===== src/rtl/mux_rr_arbiter.sv =====
// Round-robin arbiter for the four inputs of the shared 4:1 mux.
// It registers a one-hot grant and the matching mux select, and limits how long one owner can hold the grant.
module mux_rr_arbiter #(
  parameter int MAX_HOLD = 4,
  parameter int CNT_W    = 3
) (
  input  logic       clk,
  input  logic       rst_n,
  input  logic [3:0] req,
  output logic [3:0] grant,
  output logic [1:0] sel,
  output logic       busy
);

  typedef enum logic [0:0] {
    IDLE  = 1'b0,
    GRANT = 1'b1
  } state_t;

  state_t           state_r, state_s;
  logic [3:0]       grant_r, grant_s;
  logic [1:0]       sel_r, sel_s;
  logic [1:0]       last_r, last_s;
  logic [CNT_W-1:0] hold_cnt_r, hold_cnt_s;
  logic             busy_r, busy_s;

  logic [3:0]       others_s;
  logic [3:0]       cand_s;
  logic [2:0]       pick_s;
  logic             found_s;
  logic [1:0]       win_s;

  // Returns {found, index}. The first set bit of r is searched for from start, wrapping around.
  function automatic logic [2:0] rr_pick(input logic [3:0] r, input logic [1:0] start);
    logic [2:0] res;
    logic [1:0] idx;
    res = 3'b000;
    for (int i = 3; i >= 0; i--) begin
      idx = start + 2'(i);
      if (r[idx]) begin
        res = {1'b1, idx};
      end else begin
        res = res;
      end
    end
    return res;
  endfunction

  // When the arbiter is in GRANT, last_r is the current owner, so one search can serve both states.
  assign others_s = req & ~(4'b0001 << last_r);
  assign cand_s   = (state_r == GRANT) ? others_s : req;
  assign pick_s   = rr_pick(cand_s, last_r + 2'd1);
  assign found_s  = pick_s[2];
  assign win_s    = pick_s[1:0];

  // State and output registers
  always_ff @(posedge clk) begin
    if (!rst_n) begin
      state_r    <= IDLE;
      grant_r    <= 4'b0000;
      sel_r      <= 2'b00;
      last_r     <= 2'd3;
      hold_cnt_r <= '0;
      busy_r     <= 1'b0;
    end else begin
      state_r    <= state_s;
      grant_r    <= grant_s;
      sel_r      <= sel_s;
      last_r     <= last_s;
      hold_cnt_r <= hold_cnt_s;
      busy_r     <= busy_s;
    end
  end

  // Next-state logic
  always_comb begin
    state_s = state_r;
    case (state_r)
      IDLE: begin
        if (|req) begin
          state_s = GRANT;
        end else begin
          state_s = IDLE;
        end
      end
      GRANT: begin
        if (!req[last_r] && !found_s) begin
          state_s = IDLE;
        end else begin
          state_s = GRANT;
        end
      end
      default: state_s = IDLE;
    endcase
  end

  // Next values of the registered outputs. sel keeps its old value when the arbiter drops to idle.
  always_comb begin
    grant_s    = grant_r;
    sel_s      = sel_r;
    last_s     = last_r;
    hold_cnt_s = hold_cnt_r;
    busy_s     = busy_r;
    case (state_r)
      IDLE: begin
        if (found_s) begin
          grant_s    = 4'b0001 << win_s;
          sel_s      = win_s;
          last_s     = win_s;
          hold_cnt_s = CNT_W'(1);
          busy_s     = 1'b1;
        end else begin
          grant_s    = 4'b0000;
          hold_cnt_s = '0;
          busy_s     = 1'b0;
        end
      end
      GRANT: begin
        if (!req[last_r] || (hold_cnt_r >= CNT_W'(MAX_HOLD))) begin
          if (found_s) begin
            grant_s    = 4'b0001 << win_s;
            sel_s      = win_s;
            last_s     = win_s;
            hold_cnt_s = CNT_W'(1);
            busy_s     = 1'b1;
          end else if (!req[last_r]) begin
            grant_s    = 4'b0000;
            hold_cnt_s = '0;
            busy_s     = 1'b0;
          end else begin
            // The owner is alone and may keep the grant; the counter stays at the limit.
            hold_cnt_s = CNT_W'(MAX_HOLD);
          end
        end else begin
          hold_cnt_s = hold_cnt_r + CNT_W'(1);
        end
      end
      default: begin
        grant_s    = 4'b0000;
        sel_s      = 2'b00;
        last_s     = 2'd3;
        hold_cnt_s = '0;
        busy_s     = 1'b0;
      end
    endcase
  end

  assign grant = grant_r;
  assign sel   = sel_r;
  assign busy  = busy_r;

endmodule


===== config.mk =====
export PLATFORM = ihp-sg13g2
export DESIGN_NAME = mux_rr_arbiter
export DESIGN_NICKNAME = d
export VERILOG_FILES = /design/src/rtl/mux_rr_arbiter.sv
export SDC_FILE = /design/constraint.sdc
export NUM_CORES = 1
export LEC_CHECK = 0
export ABC_CLOCK_PERIOD_IN_PS = 1900
export BUFFER_PORTS_ARGS = -buffer_cell sg13g2_buf_2
export CAP_MARGIN = 20
export CORE_MARGIN = 20
export CORE_UTILIZATION = 25
export CTS_BUF_LIST = sg13g2_buf_8 sg13g2_buf_16
export DETAILED_ROUTE_END_ITERATION = 7
export GPL_ROUTABILITY_DRIVEN = 0
export PLACE_DENSITY = 0.41
export SYNTH_ARGS = -nofsm -noshare
export SYNTH_HDL_FRONTEND = slang
export SYNTH_SLANG_ARGS = --single-unit

===== constraint.sdc =====
create_clock -name clk -period 1.9 [get_ports clk]
set_input_delay 0.38 -clock clk [delete_from_list [all_inputs] [get_ports clk]]
set_output_delay 0.38 -clock clk [all_outputs]
set_load 0.01 [all_outputs]

===== ihp-sg13g2_excerpts/config.mk =====
# Excerpt of ihp-sg13g2/config.mk
# A value set with ?= is a default, which the design's own settings replace.
export DONT_USE_CELLS += \
sg13g2_lgcp_1 \
sg13g2_sighold \
sg13g2_slgcp_1 \
sg13g2_dfrbp_2
export MIN_ROUTING_LAYER    ?= Metal2
export MAX_ROUTING_LAYER    ?= Metal5

===== ihp-sg13g2_excerpts/tech.lef =====
# Excerpt of ihp-sg13g2/lef/sg13g2_tech.lef
LAYER Metal1
  TYPE ROUTING ;
  DIRECTION HORIZONTAL ;
  PITCH 0.42 ;
  WIDTH 0.16 ;
END Metal1
LAYER Metal2
  TYPE ROUTING ;
  DIRECTION VERTICAL ;
  PITCH 0.48 ;
  WIDTH 0.20 ;
END Metal2
LAYER Metal3
  TYPE ROUTING ;
  DIRECTION HORIZONTAL ;
  PITCH 0.42 ;
  WIDTH 0.20 ;
END Metal3
LAYER Metal4
  TYPE ROUTING ;
  DIRECTION VERTICAL ;
  PITCH 0.48 ;
  WIDTH 0.20 ;
END Metal4
LAYER Metal5
  TYPE ROUTING ;
  DIRECTION HORIZONTAL ;
  PITCH 0.42 ;
  WIDTH 0.20 ;
END Metal5
# Excerpt of ihp-sg13g2/lef/sg13g2_stdcell.lef
SITE CoreSite
  CLASS CORE ;
  SIZE 0.48 BY 3.78 ;
END CoreSite

===== ihp-sg13g2_excerpts/setRC.tcl =====
# Excerpt of ihp-sg13g2/setRC.tcl
# kohm/um and pF/um, for estimates until the routed wires are extracted.
set_layer_rc -layer Metal2 -resistance 2.53519E-03 -capacitance 1.69121E-04
set_layer_rc -layer Metal3 -resistance 1.54329E-03 -capacitance 1.82832E-04
set_layer_rc -layer Metal4 -resistance 6.31424E-04 -capacitance 1.66454E-04
set_layer_rc -layer Metal5 -resistance 6.84051E-04 -capacitance 8.57431E-05
set_wire_rc -signal -resistance 2.07259E-03 -capacitance 1.73072E-04
set_wire_rc -clock -resistance 2.48603E-03 -capacitance 1.44812E-04

===== ihp-sg13g2_excerpts/cells.lib =====
/* Excerpt of the cell library that the flow read, with its values unchanged. It holds, for a
   selection of cell families, the type with the most total area after synthesis (run 1). It also
   covers part of the worst setup path after synthesis (run 1). Some of that path's arcs have their
   delay table, with only the index points near the path's slews and loads. Of an arc's conditions,
   only those that set its delay on the path are kept. The other tables are samples, cut to their
   first index points. Everything else is left out. */
/* ihp-sg13g2/lib/sg13g2_stdcell_typ_1p20V_25C.lib */
library (sg13g2_stdcell_typ_1p20V_25C) {
  delay_model : table_lookup;
  capacitive_load_unit (1,pf);
  leakage_power_unit : "1pW";
  time_unit : "1ns";
  voltage_unit : "1V";
  nom_temperature : 25;
  nom_voltage : 1.2;
  operating_conditions (sg13g2_stdcell_typ_1p20V_25C) {
    process : 1;
    temperature : 25;
    voltage : 1.2;
  }
  power_lut_template (POWER_7x7ds1) {
    variable_1 : input_transition_time;
    variable_2 : total_output_net_capacitance;
  }
  lu_table_template (TIMING_DELAY_7x7ds1) {
    variable_1 : input_net_transition;
    variable_2 : total_output_net_capacitance;
  }
  power_lut_template (passive_POWER_7x1ds1) {
    variable_1 : input_transition_time;
  }
  cell (sg13g2_a221oi_1) {
    area : 14.5152;
    pin (Y) {
      direction : "output";
      function : "!((A1*A2)+(B1*B2)+C1)";
      timing () {
        related_pin : "B1";
        timing_sense : negative_unate;
        timing_type : combinational;
        when : "(A1 * !A2 * B2 * !C1)";
        cell_rise (TIMING_DELAY_7x7ds1) {
          index_1 ("0.0186, 0.0966");
          index_2 ("0.001, 0.0234");
          values ( \
            "0.0954356, 0.296232", \
            "0.122105, 0.32595" \
          );
        }
      }
    }
    pin (A1) {
      direction : "input";
      capacitance : 0.00296655;
    }
    pin (A2) {
      direction : "input";
      capacitance : 0.00300247;
    }
    pin (B1) {
      direction : "input";
      capacitance : 0.00292453;
    }
    pin (B2) {
      direction : "input";
      capacitance : 0.00302059;
    }
    pin (C1) {
      direction : "input";
      capacitance : 0.0028559;
    }
  }
  cell (sg13g2_buf_8) {
    area : 23.5872;
    cell_leakage_power : 692.69;
    pin (X) {
      direction : "output";
      function : "A";
      timing () {
        related_pin : "A";
        timing_sense : positive_unate;
        timing_type : combinational;
        cell_rise (TIMING_DELAY_7x7ds1) {
          index_1 ("0.0186, 0.0966");
          index_2 ("0.001, 0.1872");
          values ( \
            "0.0558704, 0.128711", \
            "0.0936785, 0.167695" \
          );
        }
      }
      internal_power () {
        related_pin : "A";
        rise_power (POWER_7x7ds1) {
          index_1 ("0.0186, 0.0966");
          index_2 ("0.001, 0.1872");
          values ( \
            "0.036906, 0.0411269", \
            "0.036179, 0.0390997" \
          );
        }
      }
    }
    pin (A) {
      direction : "input";
      capacitance : 0.00856578;
    }
  }
  cell (sg13g2_dfrbpq_1) {
    area : 48.9888;
    cell_leakage_power : 510.516;
    pin (Q) {
      direction : "output";
      function : "IQ";
    }
    pin (CLK) {
      direction : "input";
      capacitance : 0.00276968;
      internal_power () {
        rise_power (passive_POWER_7x1ds1) {
          index_1 ("0.0186, 0.0966, 0.174");
          values ( \
            "0.0110468, 0.0106605, 0.0106869" \
          );
        }
      }
    }
    pin (D) {
      direction : "input";
      capacitance : 0.00141962;
    }
    pin (RESET_B) {
      direction : "input";
      capacitance : 0.00508666;
    }
    ff (IQ,IQN) {
      clear : "RESET_B'";
      clocked_on : "CLK";
      next_state : "D";
    }
  }
  cell (sg13g2_nand2_1) {
    area : 7.2576;
    cell_leakage_power : 81.2456;
    pin (Y) {
      direction : "output";
      function : "!(A*B)";
    }
    pin (A) {
      direction : "input";
      capacitance : 0.00288593;
    }
    pin (B) {
      direction : "input";
      capacitance : 0.00297812;
    }
  }
  cell (sg13g2_nand3b_1) {
    area : 12.7008;
    pin (Y) {
      direction : "output";
      function : "!(!A_N*B*C)";
      timing () {
        related_pin : "A_N";
        timing_sense : positive_unate;
        timing_type : combinational;
        cell_rise (TIMING_DELAY_7x7ds1) {
          index_1 ("0.0186, 0.0966");
          index_2 ("0.001, 0.0234");
          values ( \
            "0.0549079, 0.1195", \
            "0.088347, 0.153572" \
          );
        }
      }
    }
    pin (A_N) {
      direction : "input";
      capacitance : 0.00222256;
    }
    pin (B) {
      direction : "input";
      capacitance : 0.00297309;
    }
    pin (C) {
      direction : "input";
      capacitance : 0.00298984;
    }
  }
  cell (sg13g2_o21ai_1) {
    area : 9.072;
    pin (Y) {
      direction : "output";
      function : "!((A1+A2)*B1)";
      timing () {
        related_pin : "B1";
        timing_sense : negative_unate;
        timing_type : combinational;
        when : "(!A1 * A2)";
        cell_rise (TIMING_DELAY_7x7ds1) {
          index_1 ("0.0186, 0.0966");
          index_2 ("0.001, 0.0234");
          values ( \
            "0.0262113, 0.103863", \
            "0.049992, 0.147256" \
          );
        }
      }
    }
    pin (A1) {
      direction : "input";
      capacitance : 0.00337155;
    }
    pin (A2) {
      direction : "input";
      capacitance : 0.0033406;
    }
    pin (B1) {
      direction : "input";
      capacitance : 0.00320963;
    }
  }
  cell (sg13g2_or3_1) {
    area : 12.7008;
    pin (X) {
      direction : "output";
      function : "(A+B+C)";
      timing () {
        related_pin : "A";
        timing_sense : positive_unate;
        timing_type : combinational;
        cell_fall (TIMING_DELAY_7x7ds1) {
          index_1 ("0.0186, 0.0966, 0.174");
          index_2 ("0.001, 0.0234, 0.039");
          values ( \
            "0.132965, 0.207909, 0.245782", \
            "0.159973, 0.235072, 0.273302", \
            "0.178827, 0.255109, 0.293378" \
          );
        }
      }
    }
    pin (A) {
      direction : "input";
      capacitance : 0.00259423;
    }
    pin (B) {
      direction : "input";
      capacitance : 0.00252763;
    }
    pin (C) {
      direction : "input";
      capacitance : 0.00240308;
    }
  }
}

# The excerpt's cells in the synthesized netlist (run 1)
# synth_cell_usage
cell_type	count	area_um2
dfrbpq_1	13	636.9
buf_8	7	165.1
nand2_1	18	130.6
o21ai_1	9	81.6
or3_1	6	76.2
a221oi_1	4	58.1
nand3b_1	3	38.1
other types (19)	63	602.3
all cells	123	1788.9

# Slew, load and delay along the worst setup path after synthesis (run 1)
# OpenSTA, ideal clock, no wires.
# synth_path_start
path_type	input to register
input_arrival_ns	0.3800
# synth_path_arcs
cell_type	arc	edges	input_slew_ns	load_pF	cell_delay_ns
buf_8	A -> X	rise -> rise	0.0000	0.0304	0.0583
nand3b_1	A_N -> Y	rise -> rise	0.0278	0.0033	0.0655
o21ai_1	B1 -> Y	rise -> fall	0.0358	0.0029	0.0437
a221oi_1	B1 -> Y	fall -> rise	0.0386	0.0051	0.1391
mux2_2	S -> X	rise -> fall	0.1334	0.0105	0.2198
or3_1	A -> X	fall -> fall	0.0484	0.0031	0.1504
o21ai_1	B1 -> Y	fall -> rise	0.0349	0.0014	0.0327
# synth_capture
arrival_ns	1.0894
required_time_ns	1.7732
path_slack_ns	0.6837

==> flow_summary.yaml, run 1 <==
floorplanning:
  die_x_um: 125
  dieArea_um2: 15500
  taps: 0
  core_um2: 6670
  rows: 21
  io_pins: 13
  initial_core_util_pct: 26.8
  die_h_um: 125
pwr:
  switching_share_pct: 27.9
  p_int_mw: 0.724
  p_sw_mw: 0.280
  p_clk_share_pct: 18.6
  pwr_density_cell_nw_per_um2: 513
  peakVddDrop_mv: 3.40
  p_leak_nw: 296
  p_comb_share_pct: 33.8
  finalPower_mw: 1.00
  p_seq_share_pct: 47.6
run:
  maxCapViolCount: 0
timing:
  totalNegativeSetupSlack_ns: 0
  period_share_pct: 71.7
  rsz0062_at_grt: "false"
  skew_ns: 0.00233
  maxSlewViolCount: 0
  hold_viol_final: 0
  setup_viol: 0
  slew-limit-headroom_pct: 92.0
  holdWs_ns: 0.296
  period_minus_slack_ns: 1.36
  worst_pin_slew_ns: 0.201
  fmax_mhz: 734
  drv_fanout: 0
yosys:
  synth-compound-area-share_pct: 16.5
  yosysUniqueCellTypes: 26
  synthCells: 123
  synth_warnings: 1
  netlist_top_cells_area: "dfrbpq_1 (36%), buf_8 (9.2%), nand2_1 (7.3%), a21oi_1 (6.1%), o21ai_1 (4.6%)"
  synth-seq-cells: 13
  synth_top_area_cell: "dfrbpq_1"
  syn_area_um2: 1790
  muxShareOfSynthArea_pct: 2.23
  netlist.area_leader.share_pct: 35.6
  syn_area_per_cell_um2: 14.5
  synth-seq-area-share_pct: 35.6
  synth-xor-area-share_pct: 0.811
  synth_comb_area_leader: "simple AND/OR/NAND/NOR gates"
  yosys.area_share.simple_pct: 32.1
clocking:
  cts_buffers: 3
  path_clk_slew_ns: 0.03
  clkLatencyLatePin_ns: 0.13
  root_buffer: "buf_8"
  cts_tree: "built"
  cts_setup_buffers: 0
  clockBufferDepth: 2
  cts_hold_buf: 0
  htreeDepth: 1
  cts.repair.resized: 0
  cts_sinks: 13
grt:
  grt_overflow: 0
  grt_max_degree: 9
  grt_pass1_vias: 902
  grt_use_total_pct: 2.94
  grt_pass1_wl_mm: 5.26
  antenna_found_initial: 0
route:
  vias: 864
  top_layer: "Metal4"
  wl_metal3_mm: 1.30
  drtIter0Drc: 41
  vias_per_cell: 5.61
  metal2_length_mm: 1.82
  ant_nets: 0
  dr.pass1.iters: 4
  avgRoutedWirePerCell_um: 20.4
  drt_wl_total_mm: 3.14
  metal4_length_um: 18
  post-route-drc-count: 0
place:
  hpwl_mm: 2.57
  io_buffers: 12
  dp.cells: 150
  placed_area_um2: 1880
setup_path:
  end_kind: "register"
  crit_path_start: "req[1]"
  critPathKind: "in -> reg"
  worstReg2RegStart: "last_r[0]"
  crit_required_ns: 1.90
  r2r_cells: 7
  arrival_ns: 1.36
  startpoint_type: "input port"
  cp_max_fo: 7
worst_hold_path:
  hold_depth: 2
  hold_start: "grant[2]"
  min_path_type: "reg -> reg"
finish:
  n_antenna_cell: 0
  drive_gt1_share_pct: 12.3
  final_cells: 154
  finalNetCount: 161
  postLayoutCellArea_um2: 1960
  area_delta_synth_final_pct: 9.53
  fillers: 477
status:
  status: "complete, no violations"
-- cells in the final DEF (no fill, tap or decap), drive strengths merged --
master and instances:
or2 3, and2 4, nor3 3, dfrbpq 13
xor2 1, inv 7, nand2 18, nand3b 3
a22oi 2, and4 1, a221oi 4, or3 6
nor2 5, a21oi 12, nor2b 2, tiehi 13
a21o 2, buf 27, nand3 5, nand2b 10
nand4 2, o21ai 9, mux2 2
-- cells in the mapped netlist --
| cell type | count |
|---|---|
| xor2_1 | 1 |
| mux2_2 | 2 |
| inv_1 | 6 |
| and4_1 | 1 |
| nand3b_1 | 3 |
| dfrbpq_1 | 13 |
| a22oi_1 | 2 |
| a21oi_1 | 12 |
| buf_4 | 1 |
| nand2b_2 | 2 |
| nor2b_1 | 2 |
| nor2_1 | 5 |
| buf_2 | 1 |
| a21o_1 | 2 |
| nor3_1 | 3 |
| nand2b_1 | 8 |
| or3_1 | 6 |
| tiehi | 1 |
| and2_1 | 4 |
| a221oi_1 | 4 |
| nand4_1 | 2 |
| o21ai_1 | 9 |
| or2_1 | 3 |
| buf_8 | 7 |
| nand3_1 | 5 |
| nand2_1 | 18 |
-- routing by layer --
| metal | up-vias | track usage [%] |
|---|---|---|
| Metal1 | 487 | - |
| Metal2 | 371 | 7.44 |
| Metal3 | 6 | 4.67 |
| Metal4 | 0 | 0 |
| Metal5 | - | 0 |
-- worst paths after layout --
path / endpoint / slack, ns
worst max register to register: grant[0] / 0.56
worst min register to register: grant[2] / 0.30
worst min-delay path: grant[2] / 0.30
worst max-delay path: grant[0] / 0.54
-- registers in the layout, indices dropped and copies added, names as in the netlist --
register,cells
sel,2
grant,4
state_r,1
last_r,2
hold_cnt_r,3
busy,1
-- power by group through the flow --
stage	clock, mW	sequential, mW	combinational [mW]
finish	0.187	0.478	0.339
global route	0.199	0.484	0.386
CTS	0.193	0.480	0.346
detailed placement	0	0.483	0.344
global placement	0	0.482	0.346
floorplan	0	0.490	0.286
-- cell families (layout without fill, tap and decap cells) --
group | Yosys count | after routing
AND/OR/NAND/NOR | 62 | 62
AO/OA/AOI/OAI | 29 | 29
buffers and inverters | 15 | 34
flip-flops | 13 | 13
multiplexers | 2 | 2
other | 1 | 13
XOR/XNOR | 1 | 1
-- metrics by stage --
step	util (%)	setup WS (ns)
after floorplan	-	0.684
after global placement	28.2	0.420
after detailed placement	28.2	0.402
after CTS	29.4	0.538
after global routing	29.4	0.412
final	29.4	0.538
-- cell type report --
type / count / area (um^2) / share of cell area (%)
Timing Repair Buffer: 24 / 196 / 10.0
Inverter: 6 / 32.7 / 1.67
Clock inverter: 1 / 5.44 / 0.278
Sequential cell: 13 / 637 / 32.5
Clock buffer: 3 / 70.8 / 3.61
Multi-Input combinational cell: 94 / 924 / 47.1
Tie cell: 13 / 94.3 / 4.81
-- worst max-delay path: stages --
cell and delay, ns:
buf_2 0.09, buf_1 0.13, nand3b_1 0.07, o21ai_1 0.06
a221oi_1 0.19, mux2_2 0.24, or3_1 0.16, o21ai_1 0.04
Power figures use the tool's default switching activity.
==> run 2: changes to the inputs <==
--- a/config.mk
+++ b/config.mk
@@ -5,7 +5,7 @@
 export SDC_FILE = /design/constraint.sdc
 export NUM_CORES = 1
 export LEC_CHECK = 0
-export ABC_CLOCK_PERIOD_IN_PS = 1900
+export ABC_CLOCK_PERIOD_IN_PS = 1100
 export BUFFER_PORTS_ARGS = -buffer_cell sg13g2_buf_2
 export CAP_MARGIN = 20
 export CORE_MARGIN = 20
@@ -13,7 +13,7 @@
 export CTS_BUF_LIST = sg13g2_buf_8 sg13g2_buf_16
 export DETAILED_ROUTE_END_ITERATION = 7
 export GPL_ROUTABILITY_DRIVEN = 0
-export PLACE_DENSITY = 0.41
+export PLACE_DENSITY = 0.43
 export SYNTH_ARGS = -nofsm -noshare
 export SYNTH_HDL_FRONTEND = slang
 export SYNTH_SLANG_ARGS = --single-unit
==> constraint.sdc (replaced) <==
create_clock -name clk -period 1.1 [get_ports clk]
set_input_delay 0.22 -clock clk [delete_from_list [all_inputs] [get_ports clk]]
set_output_delay 0.22 -clock clk [all_outputs]
set_load 0.01 [all_outputs]
==> run 2 against run 1 <==
  * Non-clock buffer count rose by 27
  * Critical path type is now reg -> reg
  * Critical path depth fell by 1
  * Largest cell class unchanged
  * Global-route usage increased by 0.33 points
  * Cell count is 18% higher
  * Highest routed layer unchanged
  * Combinational power grew 120%
  * Count of clock-buffer cells in the layout did not move
  * Design area rose by 16%
==> flow_summary.yaml, run 2 (synthesis gave the netlist of run 1 again) <==
status:
  status: "complete, no violations"
route:
  drt_wl_total_mm: 3.51
  vias_per_cell: 5.36
  post-route-drc-count: 0
  dr.pass1.iters: 4
  avgRoutedWirePerCell_um: 19.4
  vias: 971
  drtIter0Drc: 53
  ant_nets: 0
finish:
  seqCellArea_um2: 639
  largest_reg_flops: 4
  drive_gt1_share_pct: 20.4
  multi_input_area_um2: 947
  finalNetCount: 188
  n_antenna_cell: 0
  area_delta_synth_final_pct: 26.6
  final_cells: 181
  final_cell_mix: "buf_1 (28), buf_2 (18), nand2_1 (13), tiehi (13), dfrbpq_1 (12)"
  postLayoutCellArea_um2: 2260
  fillers: 472
  final_common_cell: "buf_1"
setup_path:
  crit_required_ns: 1.10
  arrival_ns: 1.10
  critPathMaxStageDelay_ns: 0.21
  cpMaxStageDelayCell: "dfrbpq_2"
  path_cells: "buf_8, buf_1, nor3_1, a221oi_1, nand2b_2, or3_1, o21ai_1"
  critPathKind: "reg -> reg"
  startpoint_type: "register"
  cp_max_fo: 8
  end_kind: "register"
clocking:
  clockBufferDepth: 2
  path_clk_slew_ns: 0.03
  cts_buffers: 3
  clkLatencyLatePin_ns: 0.13
  cts_hold_buf: 0
  cts_tree: "built"
  cts_sinks: 13
  htreeDepth: 1
  root_buffer: "buf_8"
grt:
  grt_pass1_wl_mm: 5.82
  grt_max_degree: 9
  grt_use_total_pct: 3.27
  grt_overflow: 0
  grt_pass1_vias: 957
  antenna_found_initial: 0
timing:
  rsz0062_at_grt: "true"
  maxSlewViolCount: 0
  slew-limit-headroom_pct: 93.3
  holdWs_ns: 0.289
  setup_slack_ns: 0.00275
  worst_pin_slew_ns: 0.167
  setup_viol: 0
  hold_viol_final: 0
  fmax_mhz: 911
  drv_fanout: 0
  period_share_pct: 99.8
  period_minus_slack_ns: 1.10
  skew_ns: 0.00101
floorplanning:
  initial_core_util_pct: 26.8
  dieArea_um2: 15500
  taps: 0
  die_h_um: 125
  io_pins: 13
  rows: 21
  core_um2: 6670
  die_x_um: 125
pwr:
  p_leak_nw: 280
  switching_share_pct: 27.8
  p_sw_mw: 0.532
  p_seq_share_pct: 43.9
  pwr_density_cell_nw_per_um2: 845
  p_clk_share_pct: 16.5
  p_comb_share_pct: 39.6
  peakVddDrop_mv: 3.78
  p_int_mw: 1.38
place:
  dp.cells: 175
  placed_area_um2: 2130
  dp_slack_ns: -0.113
  hpwl_mm: 2.92
  io_buffers: 12
run:
  maxCapViolCount: 0
worst_hold_path:
  min_path_type: "in -> reg"
## run 2: cell types whose count changed in the layout (fill, tap and decap cells not counted), sizes merged
cell / delta
buf: +27
## run 2: layout make-up
cell class                      instances  area share [%]
Inverter                                6            1.44
Timing Repair Buffer                   51            21.0
Multi-Input combinational cell         94            41.8
Sequential cell                        13            28.2
Clock buffer                            3            3.13
Clock inverter                          1           0.240
Tie cell                               13            4.17
## run 2: metrics by stage
| stage | utilization [%] | TNS [ns] | power [mW] |
|---|---|---|---|
| 4_1_cts | 33.7 | -0.0757 | 1.92 |
| 2_1_floorplan | - | 0 | 1.34 |
| 6_report | 34.0 | 0 | 1.91 |
| 3_3_place_gp | 31.9 | -0.611 | 1.54 |
| 5_1_grt | 34.0 | -0.828 | 2.04 |
| 3_5_place_dp | 31.9 | -0.776 | 1.55 |
## run 2: power groups by stage
stage	logic [mW]	clock network (mW)	registers [mW]
3_5_place_dp	0.704	0	0.845
5_1_grt	0.847	0.342	0.852
3_3_place_gp	0.694	0	0.844
2_1_floorplan	0.495	0	0.847
6_report	0.758	0.315	0.841
4_1_cts	0.753	0.327	0.844
## run 2: layer usage
metal | routed length, um | part of all wire (%) | vias up | GRT usage [%]
Metal1 | - | - | 536 | -
Metal2 | 2030 | 58 | 421 | 8.49
Metal3 | 1420 | 41 | 14 | 5.01
Metal4 | 55 | 1.6 | 0 | 0
Metal5 | 0 | 0 | - | 0
## run 2: worst paths after layout
check	startpoint	endpoint	slack, ns	depth (start not counted)
max	last_r[0]	grant[0]	0.003	7
min	rst_n	hold_cnt_r[2]	0.29	3
max reg2reg	last_r[0]	grant[0]	0.003	7
min reg2reg	grant[2]	grant[2]	0.29	2
## run 2: worst max-delay path, delay by kind of cell, from the launching register on
kind | cells | cell delay [ns]
and+or+nand+nor | 3 | 0.50
DFF | 1 | 0.21
buffers and inverters | 2 | 0.18
AOI/OAI and AO/OA | 2 | 0.10
## run 2: timing repair
item | 4_1_cts | 5_1_grt
setup buffers | 2 | 0
hold endpoints to repair | 0 | 0
pin swaps | 7 | 5
resized for setup | 6 | 5
gates cloned | 0 | 0
setup endpoints to repair | 7 | 11
==> run 3: changes to the inputs <==
--- a/config.mk
+++ b/config.mk
@@ -13,7 +13,7 @@
 export CTS_BUF_LIST = sg13g2_buf_8 sg13g2_buf_16
 export DETAILED_ROUTE_END_ITERATION = 7
 export GPL_ROUTABILITY_DRIVEN = 0
-export PLACE_DENSITY = 0.43
+export PLACE_DENSITY = 0.4
 export SYNTH_ARGS = -nofsm -noshare
 export SYNTH_HDL_FRONTEND = slang
 export SYNTH_SLANG_ARGS = --single-unit
==> run 3 against run 2 <==
  * The run now ends with negative setup slack unresolved
  * Worst hold slack lost 0.0082 ns
  * First-iteration DRC count up 1.9%
  * Power increased by 1.2%
  * Sequential share of layout area fell by 0.63 points
  * Core utilization increased by 0.87 points
  * Die area unchanged
  * Clock power barely moved
  * Critical path depth down 1
  * Register-to-register slack worse by 0.06 ns
  * Via count up 0.82%
  * Critical path type unchanged
==> flow_summary.yaml, run 3 (synthesis gave the netlist of run 1 again) <==
finish:
  area_delta_synth_final_pct: 29.8
  drive_gt1_share_pct: 19.9
  final_common_cell: "buf_1"
  final_cell_mix: "buf_1 (42), buf_2 (16), nand2_1 (14)"
  largest_reg_flops: 4
  finalNetCount: 198
  fillers: 470
  n_antenna_cell: 0
setup_path:
  end_kind: "register"
  r2r_end: "grant[0]"
  path_delay_family: "compound AO/OA/AOI/OAI gates"
  crit_required_ns: 1.09
  cpMaxStageDelayCell: "mux2_2"
  critPathKind: "reg -> reg"
  arrival_ns: 1.15
  worst-r2r-setup-slack_ns: -0.05
  crit_top_cell: "o21ai_1"
  cp_num_buf_inv: 0
  worstReg2RegStart: "last_r[0]"
  r2r_cells: 6
  cp_max_fo: 6
  critPathMaxStageDelay_ns: 0.24
  cp.depth: 6
  path_cells: "nand2b_2, o21ai_1, a221oi_1, mux2_2, or3_1, o21ai_1"
  startpoint_type: "register"
run:
  maxCapViolCount: 0
route:
  dr.pass1.iters: 4
  vias_per_cell: 5.13
  vias: 979
  avgRoutedWirePerCell_um: 18.6
  wl_metal3_mm: 1.45
  metal4_length_um: 81
  metal2_length_mm: 2.03
  post-route-drc-count: 0
  drt_wl_total_mm: 3.56
  drtIter0Drc: 54
  ant_nets: 0
pwr:
  peakVddDrop_mv: 7.45
  pwr_density_cell_nw_per_um2: 834
  p_leak_nw: 277
timing:
  rsz0062_at_grt: "true"
  worst_pin_slew_ns: 0.180
  drv_fanout: 0
  fmax_mhz: 866
  holdWs_ns: 0.280
  setup_slack_ns: -0.0547
  period_minus_slack_ns: 1.15
  setup_viol: 5
  hold_viol_final: 0
  slew-limit-headroom_pct: 92.8
  maxSlewViolCount: 0
  skew_ns: 0.000894
  period_share_pct: 105
grt:
  grt_max_degree: 9
  antenna_found_initial: 0
  grt_use_total_pct: 3.30
  grt_overflow: 0
  grt_pass1_wl_mm: 5.96
  grt_pass1_vias: 1008
status:
  status: "finished, violations left"
  violations: "negative setup slack"
clocking:
  cts_buffers: 3
  htreeDepth: 1
  clockBufferDepth: 2
  cts_tree: "built"
  clkLatencyLatePin_ns: 0.13
  cts_hold_buf: 0
  path_clk_slew_ns: 0.03
  cts_sinks: 13
  root_buffer: "buf_8"
place:
  dp_slack_ns: -0.193
  hpwl_mm: 2.89
  io_buffers: 12
worst_hold_path:
  min_path_type: "in -> reg"
  holdPathEnd: "busy"
  hold_depth: 2
  hold_start: "rst_n"
floorplanning:
  taps: 0
  rows: 21
  io_pins: 13
  die_h_um: 125
  dieArea_um2: 15500
  die_x_um: 125
  core_um2: 6670
  initial_core_util_pct: 26.8
## run 3: cell types whose count changed in the layout (fill, tap and decap cells not counted), sizes merged
cell  before  now
buf       54   64
## run 3: repair_timing
item | 4_1_cts | 5_1_grt
resized for setup | 4 | 14
setup buffers | 2 | 2
endpoints found under the hold margin | 0 | 0
endpoints found under the setup margin | 8 | 11
pin swaps | 1 | 9
## run 3: layout make-up
cell class,count,area [um^2],share of cell area [%]
clock buffers,3,70.8,3.05
clock inverters,1,5.44,0.234
inverters,6,34.5,1.48
multi-input cells,94,965,41.6
flip-flops and latches,13,640,27.6
tie cells,13,94.3,4.06
repair buffers,61,512,22.0
## run 3: power breakdown
part           internal, mW  switching (mW)  total [mW]
logic                 0.393           0.379       0.772
clock network         0.204           0.113       0.317
registers             0.792          0.0556       0.848
total                  1.39           0.548        1.94
## run 3: how the worst max path moves through the flow
stage / start / end
2_1_floorplan: last_r[0] / grant[0]
3_3_place_gp: req[2] / last_r[0]
3_5_place_dp: req[2] / grant[0]
4_1_cts: last_r[0] / grant[0]
5_1_grt: last_r[0] / grant[0]
6_report: last_r[0] / grant[0]
## run 3: per-layer routing
metal,share of wire [%],global-route usage (%),vias to the layer above
Metal5,0,0,-
Metal4,2.3,0,0
Metal3,41,5.17,12
Metal2,57,8.46,411
Metal1,-,-,556
## run 3: stage by stage
| step | TNS (ns) | total power [mW] | std cells | utilization, % | area (um^2) |
|---|---|---|---|---|---|
| floorplan | 0 | 1.34 | 135 | - | 1880 |
| global placement | -1.19 | 1.54 | 183 | 31.9 | 2130 |
| detailed placement | -1.29 | 1.54 | 183 | 31.9 | 2130 |
| CTS | -0.0946 | 1.90 | 189 | 33.5 | 2230 |
| global route | -0.704 | 2.06 | 191 | 34.8 | 2320 |
| finish | -0.127 | 1.94 | 191 | 34.8 | 2320 |
